## src/rtl/rat_recovery_ctrl_if.sv

```systemverilog
// -----------------------------------------------------------------------------
// rat_recovery_ctrl_if
//   Bundles the squash/recovery signals between the ROB, the retirement RAT,
//   the speculative RAT write ports and the free list.
//
//   master : environment side (ROB + retirement RAT drive, consumers listen)
//   slave  : rat_recovery_ctrl side
//
//   squash_req       ROB head squashing (level)
//   rrat_preg        committed mapping, entry a at [a*PREG_W +: PREG_W]
//   dispatch_stall   blocks rename/dispatch
//   recovering       recovery sequence in progress
//   rat_wr_en        per-way RAT write enable
//   rat_wr_areg      per-way architectural index
//   rat_wr_preg      per-way physical tag (RAT sets ready on these writes)
//   fl_rebuild_valid one-cycle free-list reload strobe
//   fl_used_mask     physical registers mapped in the snapshot
//   recovery_done    one-cycle completion pulse
// -----------------------------------------------------------------------------
interface rat_recovery_ctrl_if #(
    parameter int AREG_NUM  = 32,
    parameter int PREG_NUM  = 64,
    parameter int COPY_WAYS = 4,
    parameter int AREG_W    = $clog2(AREG_NUM),
    parameter int PREG_W    = $clog2(PREG_NUM)
);
    logic                          squash_req;
    logic [AREG_NUM*PREG_W-1:0]    rrat_preg;
    logic                          dispatch_stall;
    logic                          recovering;
    logic [COPY_WAYS-1:0]          rat_wr_en;
    logic [COPY_WAYS*AREG_W-1:0]   rat_wr_areg;
    logic [COPY_WAYS*PREG_W-1:0]   rat_wr_preg;
    logic                          fl_rebuild_valid;
    logic [PREG_NUM-1:0]           fl_used_mask;
    logic                          recovery_done;

    modport master (
        output squash_req, rrat_preg,
        input  dispatch_stall, recovering, rat_wr_en, rat_wr_areg, rat_wr_preg,
               fl_rebuild_valid, fl_used_mask, recovery_done
    );

    modport slave (
        input  squash_req, rrat_preg,
        output dispatch_stall, recovering, rat_wr_en, rat_wr_areg, rat_wr_preg,
               fl_rebuild_valid, fl_used_mask, recovery_done
    );
endinterface

```

## src/rtl/rat_recovery_ctrl.sv

```systemverilog
// -----------------------------------------------------------------------------
// rat_recovery_ctrl
//   Sequences mispredict/exception recovery of the speculative RAT from the
//   retirement RAT. On an accepted squash the committed mapping is captured
//   into a snapshot, copied into the speculative RAT COPY_WAYS entries per
//   cycle, then a one-cycle free-list rebuild mask and a done pulse follow.
//   Dispatch is held stalled for the entire sequence.
//
//   clock  : system clock, all state on the rising edge
//   reset  : asynchronous, active-low
//   bus    : rat_recovery_ctrl_if.slave (squash input, RRAT input, RAT write
//            ports, free-list rebuild, status)
// -----------------------------------------------------------------------------
module rat_recovery_ctrl #(
    parameter int AREG_NUM  = 32,
    parameter int PREG_NUM  = 64,
    parameter int COPY_WAYS = 4,
    parameter int AREG_W    = $clog2(AREG_NUM),
    parameter int PREG_W    = $clog2(PREG_NUM)
) (
    input  logic               clock,
    input  logic               reset,
    rat_recovery_ctrl_if.slave bus
);
    localparam int COPY_CYC = AREG_NUM / COPY_WAYS;
    localparam int CNT_W    = (COPY_CYC > 1) ? $clog2(COPY_CYC) : 1;
    localparam logic [CNT_W-1:0] CNT_LAST = CNT_W'(COPY_CYC - 1);

    generate
        if ((AREG_NUM % COPY_WAYS) != 0) begin : g_bad_ways
            $error("rat_recovery_ctrl: AREG_NUM must be divisible by COPY_WAYS");
        end
    endgenerate

    typedef enum logic [1:0] {
        ST_IDLE     = 2'd0,
        ST_COPY     = 2'd1,
        ST_FLUSH_FL = 2'd2,
        ST_DONE     = 2'd3
    } state_t;

    state_t                        r_state;
    logic [CNT_W-1:0]              r_copy_cnt;
    logic [PREG_W-1:0]             r_snapshot [AREG_NUM];

    logic                          r_recovering;
    logic [COPY_WAYS-1:0]          r_rat_wr_en;
    logic [COPY_WAYS*AREG_W-1:0]   r_rat_wr_areg;
    logic [COPY_WAYS*PREG_W-1:0]   r_rat_wr_preg;
    logic                          r_fl_rebuild_valid;
    logic [PREG_NUM-1:0]           r_fl_used_mask;
    logic                          r_recovery_done;

    // Write-port contents for the first COPY cycle come straight from the
    // RRAT because the snapshot is being loaded on that same edge; later
    // cycles read the snapshot at the next group base.
    logic [AREG_W-1:0]             w_next_base;
    logic [COPY_WAYS*AREG_W-1:0]   w_first_areg;
    logic [COPY_WAYS*PREG_W-1:0]   w_first_preg;
    logic [COPY_WAYS*AREG_W-1:0]   w_step_areg;
    logic [COPY_WAYS*PREG_W-1:0]   w_step_preg;
    logic [PREG_NUM-1:0]           w_used_mask;

    // On the last COPY cycle this wraps; the result is never registered then.
    always_comb begin
        w_next_base = AREG_W'((int'(r_copy_cnt) + 1) * COPY_WAYS);
    end

    genvar gi;
    generate
        for (gi = 0; gi < COPY_WAYS; gi++) begin : g_way
            logic [AREG_W-1:0] w_step_idx;
            assign w_step_idx = w_next_base + AREG_W'(gi);
            assign w_first_areg[gi*AREG_W +: AREG_W] = AREG_W'(gi);
            assign w_first_preg[gi*PREG_W +: PREG_W] = bus.rrat_preg[gi*PREG_W +: PREG_W];
            assign w_step_areg[gi*AREG_W +: AREG_W]  = w_step_idx;
            assign w_step_preg[gi*PREG_W +: PREG_W]  = r_snapshot[w_step_idx];
        end
    endgenerate

    // Duplicate physical tags simply set the same bit.
    always_comb begin
        w_used_mask = '0;
        for (int a = 0; a < AREG_NUM; a++) begin
            w_used_mask[r_snapshot[a]] = 1'b1;
        end
    end

    always_ff @(posedge clock or negedge reset) begin
        if (!reset) begin
            r_state            <= ST_IDLE;
            r_copy_cnt         <= '0;
            for (int a = 0; a < AREG_NUM; a++) begin
                r_snapshot[a] <= '0;
            end
            r_recovering       <= 1'b0;
            r_rat_wr_en        <= '0;
            r_rat_wr_areg      <= '0;
            r_rat_wr_preg      <= '0;
            r_fl_rebuild_valid <= 1'b0;
            r_fl_used_mask     <= '0;
            r_recovery_done    <= 1'b0;
        end else begin
            r_fl_rebuild_valid <= 1'b0;
            r_recovery_done    <= 1'b0;
            case (r_state)
                ST_IDLE: begin
                    if (bus.squash_req) begin
                        for (int a = 0; a < AREG_NUM; a++) begin
                            r_snapshot[a] <= bus.rrat_preg[a*PREG_W +: PREG_W];
                        end
                        r_copy_cnt    <= '0;
                        r_state       <= ST_COPY;
                        r_recovering  <= 1'b1;
                        r_rat_wr_en   <= '1;
                        r_rat_wr_areg <= w_first_areg;
                        r_rat_wr_preg <= w_first_preg;
                    end
                end
                ST_COPY: begin
                    if (r_copy_cnt == CNT_LAST) begin
                        r_copy_cnt         <= '0;
                        r_state            <= ST_FLUSH_FL;
                        r_rat_wr_en        <= '0;
                        r_rat_wr_areg      <= '0;
                        r_rat_wr_preg      <= '0;
                        r_fl_rebuild_valid <= 1'b1;
                        r_fl_used_mask     <= w_used_mask;
                    end else begin
                        r_copy_cnt    <= r_copy_cnt + 1'b1;
                        r_rat_wr_areg <= w_step_areg;
                        r_rat_wr_preg <= w_step_preg;
                    end
                end
                ST_FLUSH_FL: begin
                    r_fl_used_mask  <= '0;
                    r_state         <= ST_DONE;
                    r_recovery_done <= 1'b1;
                end
                ST_DONE: begin
                    r_state      <= ST_IDLE;
                    r_recovering <= 1'b0;
                end
                default: begin
                    r_state      <= ST_IDLE;
                    r_recovering <= 1'b0;
                end
            endcase
        end
    end

    // Stall also covers the squash cycle itself, before the FSM has moved.
    assign bus.dispatch_stall   = bus.squash_req | r_recovering;
    assign bus.recovering       = r_recovering;
    assign bus.rat_wr_en        = r_rat_wr_en;
    assign bus.rat_wr_areg      = r_rat_wr_areg;
    assign bus.rat_wr_preg      = r_rat_wr_preg;
    assign bus.fl_rebuild_valid = r_fl_rebuild_valid;
    assign bus.fl_used_mask     = r_fl_used_mask;
    assign bus.recovery_done    = r_recovery_done;

endmodule

```

## src/flat_wrapper.sv

```systemverilog
// flat-port wrapper written by rule: the top's interface ports become plain ports
module rat_recovery_ctrl_flat 
#(
    parameter int AREG_NUM  = 32,
    parameter int PREG_NUM  = 64,
    parameter int COPY_WAYS = 4,
    parameter int AREG_W    = $clog2(AREG_NUM),
    parameter int PREG_W    = $clog2(PREG_NUM)
)
  (clock, reset, bus_squash_req, bus_rrat_preg, bus_dispatch_stall, bus_recovering, bus_rat_wr_en, bus_rat_wr_areg, bus_rat_wr_preg, bus_fl_rebuild_valid, bus_fl_used_mask, bus_recovery_done);
  rat_recovery_ctrl_if #(.AREG_NUM(AREG_NUM), .PREG_NUM(PREG_NUM), .COPY_WAYS(COPY_WAYS), .AREG_W(AREG_W), .PREG_W(PREG_W)) bus_i ();
  input  logic clock;
  input  logic reset;
  input wire logic [$bits(bus_i.squash_req)-1:0] bus_squash_req;
  input wire logic [$bits(bus_i.rrat_preg)-1:0] bus_rrat_preg;
  output wire logic [$bits(bus_i.dispatch_stall)-1:0] bus_dispatch_stall;
  output wire logic [$bits(bus_i.recovering)-1:0] bus_recovering;
  output wire logic [$bits(bus_i.rat_wr_en)-1:0] bus_rat_wr_en;
  output wire logic [$bits(bus_i.rat_wr_areg)-1:0] bus_rat_wr_areg;
  output wire logic [$bits(bus_i.rat_wr_preg)-1:0] bus_rat_wr_preg;
  output wire logic [$bits(bus_i.fl_rebuild_valid)-1:0] bus_fl_rebuild_valid;
  output wire logic [$bits(bus_i.fl_used_mask)-1:0] bus_fl_used_mask;
  output wire logic [$bits(bus_i.recovery_done)-1:0] bus_recovery_done;
  assign bus_i.squash_req = bus_squash_req;
  assign bus_i.rrat_preg = bus_rrat_preg;
  assign bus_dispatch_stall = bus_i.dispatch_stall;
  assign bus_recovering = bus_i.recovering;
  assign bus_rat_wr_en = bus_i.rat_wr_en;
  assign bus_rat_wr_areg = bus_i.rat_wr_areg;
  assign bus_rat_wr_preg = bus_i.rat_wr_preg;
  assign bus_fl_rebuild_valid = bus_i.fl_rebuild_valid;
  assign bus_fl_used_mask = bus_i.fl_used_mask;
  assign bus_recovery_done = bus_i.recovery_done;
  rat_recovery_ctrl #(.AREG_NUM(AREG_NUM), .PREG_NUM(PREG_NUM), .COPY_WAYS(COPY_WAYS), .AREG_W(AREG_W), .PREG_W(PREG_W)) u_core (.clock(clock), .reset(reset), .bus(bus_i));
endmodule
```

## config.mk

```make
export PLATFORM = asap7
export DESIGN_NAME = rat_recovery_ctrl_flat
export DESIGN_NICKNAME = d
export VERILOG_FILES = /design/src/rtl/rat_recovery_ctrl_if.sv /design/src/rtl/rat_recovery_ctrl.sv /design/src/flat_wrapper.sv
export SDC_FILE = /design/constraint.sdc
export NUM_CORES = 2
export LEC_CHECK = 0
export ABC_CLOCK_PERIOD_IN_PS = 753
export BUFFER_PORTS_ARGS = -buffer_cell BUFx2_ASAP7_75t_R
export CORE_MARGIN = 1
export CORE_UTILIZATION = 45
export CORNER = TC
export DETAILED_ROUTE_END_ITERATION = 10
export GPL_TIMING_DRIVEN = 0
export PLACE_DENSITY = 0.65
export SLEW_MARGIN = 20
export SYNTH_ARGS = -nofsm -noshare
export SYNTH_HDL_FRONTEND = slang
export SYNTH_SLANG_ARGS = --single-unit
```

## constraint.sdc

```tcl
# times in ps, capacitances in fF
create_clock -name clock -period 753 [get_ports clock]
set_input_delay 188.25 -clock clock [delete_from_list [all_inputs] [get_ports clock]]
set_output_delay 188.25 -clock clock [all_outputs]
set_load 0.5 [all_outputs]
```

Yosys cells after proc, flatten, opt, wreduce, memory -nomap -nowiden. Index checks and enable logic that the tools add are counted.

Input port bits: 195. Bits in registers: 312. Output and inout bits: 116. Logic and storage cells: 296.

Order comparisons: 68. Multiplexer cells: 98. Reduce and logical (&&, ||, !) cells: 42. Equal/unequal tests: 6. Add/subtract/negate cells: 5. Bitwise gates (word level): 36.

Operators by type and width (number): 64-bit OR (31); 6-bit by 7-bit < comparator with 1-bit output, second input constant (32); 1-bit demux with 6-bit select (32); 6-bit by 1-bit greater-or-equal comparator with 1-bit output, second input constant (32); 64-bit case mux with 2 select lines (1); 6-bit binary-select mux with 5-bit select (4); 64-bit two-way mux (1); 24-bit two-way mux (2); 6-bit two-way mux (8); 24-bit case mux with 2 select lines (1); 20-bit two-way mux (2); 20-bit case mux with 2 select lines (1); 1-bit two-way mux (36); 1-bit logical AND (32); 6-bit greater-or-equal comparator, second input constant (4); 5-bit inverter with 6-bit output (4); 5-bit by 2-bit adder with 5-bit output, second input constant (2); 2-bit AND reduction (5); 4-bit two-way mux (2); 2-bit case mux with 4 select lines (1); 4-bit case mux with 2 select lines (1); 3-bit by 1-bit adder with 3-bit output, second input constant (2); 3-bit two-way mux (2); 3-bit case mux with 2 select lines (1); other kinds (12) (16).

Logic depth before layout (Yosys ltp).
Word-level depth: 37. Mapped depth: 9. Depth with buffers taken out: 7.

Least setup slack after synthesis. No wires, ideal clock.

Path kind: input port to output port. Start: in bus_squash_req. End: out bus_dispatch_stall. Arrival time: 211.2 ps. Slack: 353.5 ps. Cell stages on the path: 2. Buffers on the path: 0. Required time: 564.8 ps. Cells stage by stage: INVx1 > NAND2x1.

Cells in the longest elaborated chain, start to end: 1.

Ends and longest elaborated chain: from (decl) (RTL line flat_wrapper.sv:14) `input wire logic [$bits(bus_i.squash_req)-1:0] bus_squash_req;`; 1-bit OR (RTL line rat_recovery_ctrl.sv:153) `assign bus.dispatch_stall = bus.squash_req | r_recovering;`; to (decl) (RTL line flat_wrapper.sv:16) `output wire logic [$bits(bus_i.dispatch_stall)-1:0] bus_dispatch_stall;`.

Every way passes these cells.

==> flow_summary.ini <==
[setup_path]
reg2reg_to = u_core.bus.fl_used_mask[9]$_DFFE_PN0P_
reg2reg_from = u_core.r_snapshot[126]$_DFFE_PN0P_
timing_worst_setup_path_type = reg -> out
r2r_slack_ps = 300
worstPathArrival_ps = 363
endpoint_kind = output port
cp.required_ps = 565
critPathMaxFanout = 13
setup.worst_path.start_class = flop
r2r_cells = 7

[synth]
syn_area_um2 = 431
synth-seq-cells = 290
yosysTopAreaCell = DFFASRHQNx1
yosysWarningCount = 1
ys_async_sr_fraction = 1.00
synth_cells = 3558
synthFlopType = DFFASRHQNx1
ys_types = 36
yosysSeqAreaShare = 0.255
ys_top_cells_by_count = AO32x1 (652), AND3x1 (372), DFFASRHQNx1 (290), AND2x2 (281), AO21x1 (280)
yosysTopAreaCellShare = 0.255
netlist_top_cells_area = DFFASRHQNx1 (25%), AO32x1 (18%), AND3x1 (7.5%)
avgSynthCellArea_um2 = 0.121
synth.most_common_cell = AO32x1

[clock_tree]
numCtsBuffers = 19
cts_setup_buffers = 0
cts_hold_buffers = 0
cts.sinks = 290
cts_buffer_depth = 3
htree_num_levels = 1
worstSkewPairLatency_ps = 102
cts_tree = done
cts.repair.resized = 0
clkTransAtPathRegs_ps = 19
root_buffer = BUFx8

[floorplanning]
die_area_mm2 = 0.00109
die_h_um = 33.0
core_area_um2 = 951
io_pins = 311
num_rows = 114
die_x_um = 33.0
start_util = 0.454

[detailed_routing]
dr_wl_m4_mm = 5.98
drcViolationCount = 0
drt_pass1_iterations = 9
ant_nets = 0
vias = 54604
wl_mm = 24.7
via_per_inst = 12.2
wire_per_inst_um = 5.50
wl_m2_mm = 5.71
m3_length_mm = 9.60
drt_iter0_drc = 3235

[sta]
fmaxAchievable_ghz = 1.81
finalCritPeriodShare = 0.732
rsz0062_at_grt = false
slew_violations = 0
setup_tns_ps = 0
max_slew_margin = 0.309
setup_viol = 0
fin_crit_ps = 552
report.final.hold_viol_count = 0
tightest_slew_ps = 221
finClkSkew_ps = 13.5

[global_routing]
grt_pass1_wl_mm = 31.8
grt_pass1_vias = 41507
grt_max_degree = 75
track_usage = 0.255
grt_overflow_total = 0

[cells_and_area]
syn2layout_area_growth_pct = 12.3
antennaDiodeCount = 0
finalNetCount = 4376
fin_cells = 4480
drive_gt1_frac = 0.253

[placement]
hpwl_mm = 19.6
placed_cells = 4446
gp_congestion = 0.852
port_buffers = 306

[power_and_ir_drop]
leakage_nw = 388
seqPwrFrac = 0.187
p_sw_frac = 0.558
max-vdd-ir-drop_v = 0.00351
power_frac_comb = 0.742
p_int_w = 0.00231
p_switching_w = 0.00293
powerDensity_mw_per_mm2 = 10800
pwr-share-clk = 0.071

[hold_path]
min_path_cells = 1
holdPathEnd = u_core.bus.fl_used_mask[25]$_DFFE_PN0P_
min_path_type = reg -> reg
hp-start = u_core.bus.fl_used_mask[25]$_DFFE_PN0P_

[outcome]
status = finished, final reports clean

[job]
maxCapViolations = 0
cell families after synthesis:
kind of cell,synth area share
AOI/OAI and AO/OA,0.400
buffers and inverters,0.0897
DFF,0.255
other,0.000203
and+or+nand+nor,0.255
per-stage QoR:
step | total power, W | setup WS (ps) | instance area [µm²] | hold WS (ps) | utilization
6_report | 0.00524 | 201 | 485 | 58.9 | 0.510
4_1_cts | 0.00497 | 207 | 485 | 58.6 | 0.510
3_3_place_gp | 0.00459 | -27.5 | 475 | 58.3 | 0.499
2_1_floorplan | 0.00348 | 354 | 444 | 55.2 | -
3_5_place_dp | 0.00460 | 306 | 477 | 58.7 | 0.501
5_1_grt | 0.00517 | 196 | 485 | 61.8 | 0.510
routing by layer:
metal / vias to the layer above / part of all wire / global-route usage
M7: - / 0.0034 / 0.00482
M6: 46 / 0.027 / 0.0102
M5: 731 / 0.11 / 0.130
M4: 2893 / 0.24 / 0.209
M3: 8962 / 0.39 / 0.446
M2: 26307 / 0.23 / 0.484
M1: 15665 / - / -
how the worst max path moves through the flow:
stage	endpoint	startpoint	slack (ps)	cells past startpoint
final	bus_rat_wr_areg[13]	u_core.r_copy_cnt[1]$_DFFE_PN0P_	201	5
after detailed placement	bus_dispatch_stall	bus_squash_req	306	4
after CTS	bus_rat_wr_areg[19]	u_core.bus.rat_wr_areg[14]$_DFFE_PN0P_	207	6
after floorplan	bus_dispatch_stall	bus_squash_req	354	2
after global placement	u_core.bus.fl_used_mask[14]$_DFFE_PN0P_	reset	-28	1
after global routing	bus_rat_wr_areg[13]	u_core.r_copy_cnt[1]$_DFFE_PN0P_	196	5
state kept, by name, summed over array words and instances, names as in the netlist:
signal	count
u_core.bus.fl_rebuild_valid	1
u_core.r_snapshot	192
u_core.bus.recovering	1
u_core.bus.fl_used_mask	64
u_core.r_state	2
u_core.bus.rat_wr_preg	24
u_core.bus.rat_wr_areg	2
u_core.r_copy_cnt	2
u_core.bus.rat_wr_en	1
u_core.bus.recovery_done	1
final cells by class:
class                           instances  area (µm²)
Clock buffer                           24        6.39
Tap cell                              286        8.34
Multi-Input combinational cell       2647         283
Sequential cell                       290         110
Clock inverter                         10        1.40
Inverter                              301        13.5
Buffer                                318        25.2
Fill cell                            5460         466
Tie cell                              294        12.9
Timing Repair Buffer                  310        24.2
worst max-delay path, stage by stage (launching register included):
cell,delay [ps]
DFFASRHQNx1,56
BUFx2,32
INVx1,55
BUFx2,66
BUFx2,33
BUFx2,17
cell usage in the layout (no fill, tap or decap), drive strengths merged:
cell,count
AO32,652
BUF,652
AND3,374
INV,309
DFFASRHQN,290
TIEHI,290
AND2,285
AO21,280
AO22,253
OR4,249
AO221,204
AND4,126
NOR2,71
NAND2,53
OA21,38
OR5,18
OA211,13
AOI22,11
OAI21,6
OR2,5
TIELO,4
AO33,3
OR3,2
AO222,2
CKINVDC,2
OAI22,1
AOI21,1
power by group through the flow:
stage | sequential (W) | combinational (W) | clock, W
after floorplan | 0.000920 | 0.00256 | 0
after global placement | 0.000980 | 0.00361 | 0
after detailed placement | 0.000979 | 0.00362 | 0
after CTS | 0.000971 | 0.00363 | 0.000369
after global routing | 0.000988 | 0.00380 | 0.000383
final | 0.000983 | 0.00389 | 0.000372
Power figures use the tool's default switching activity.
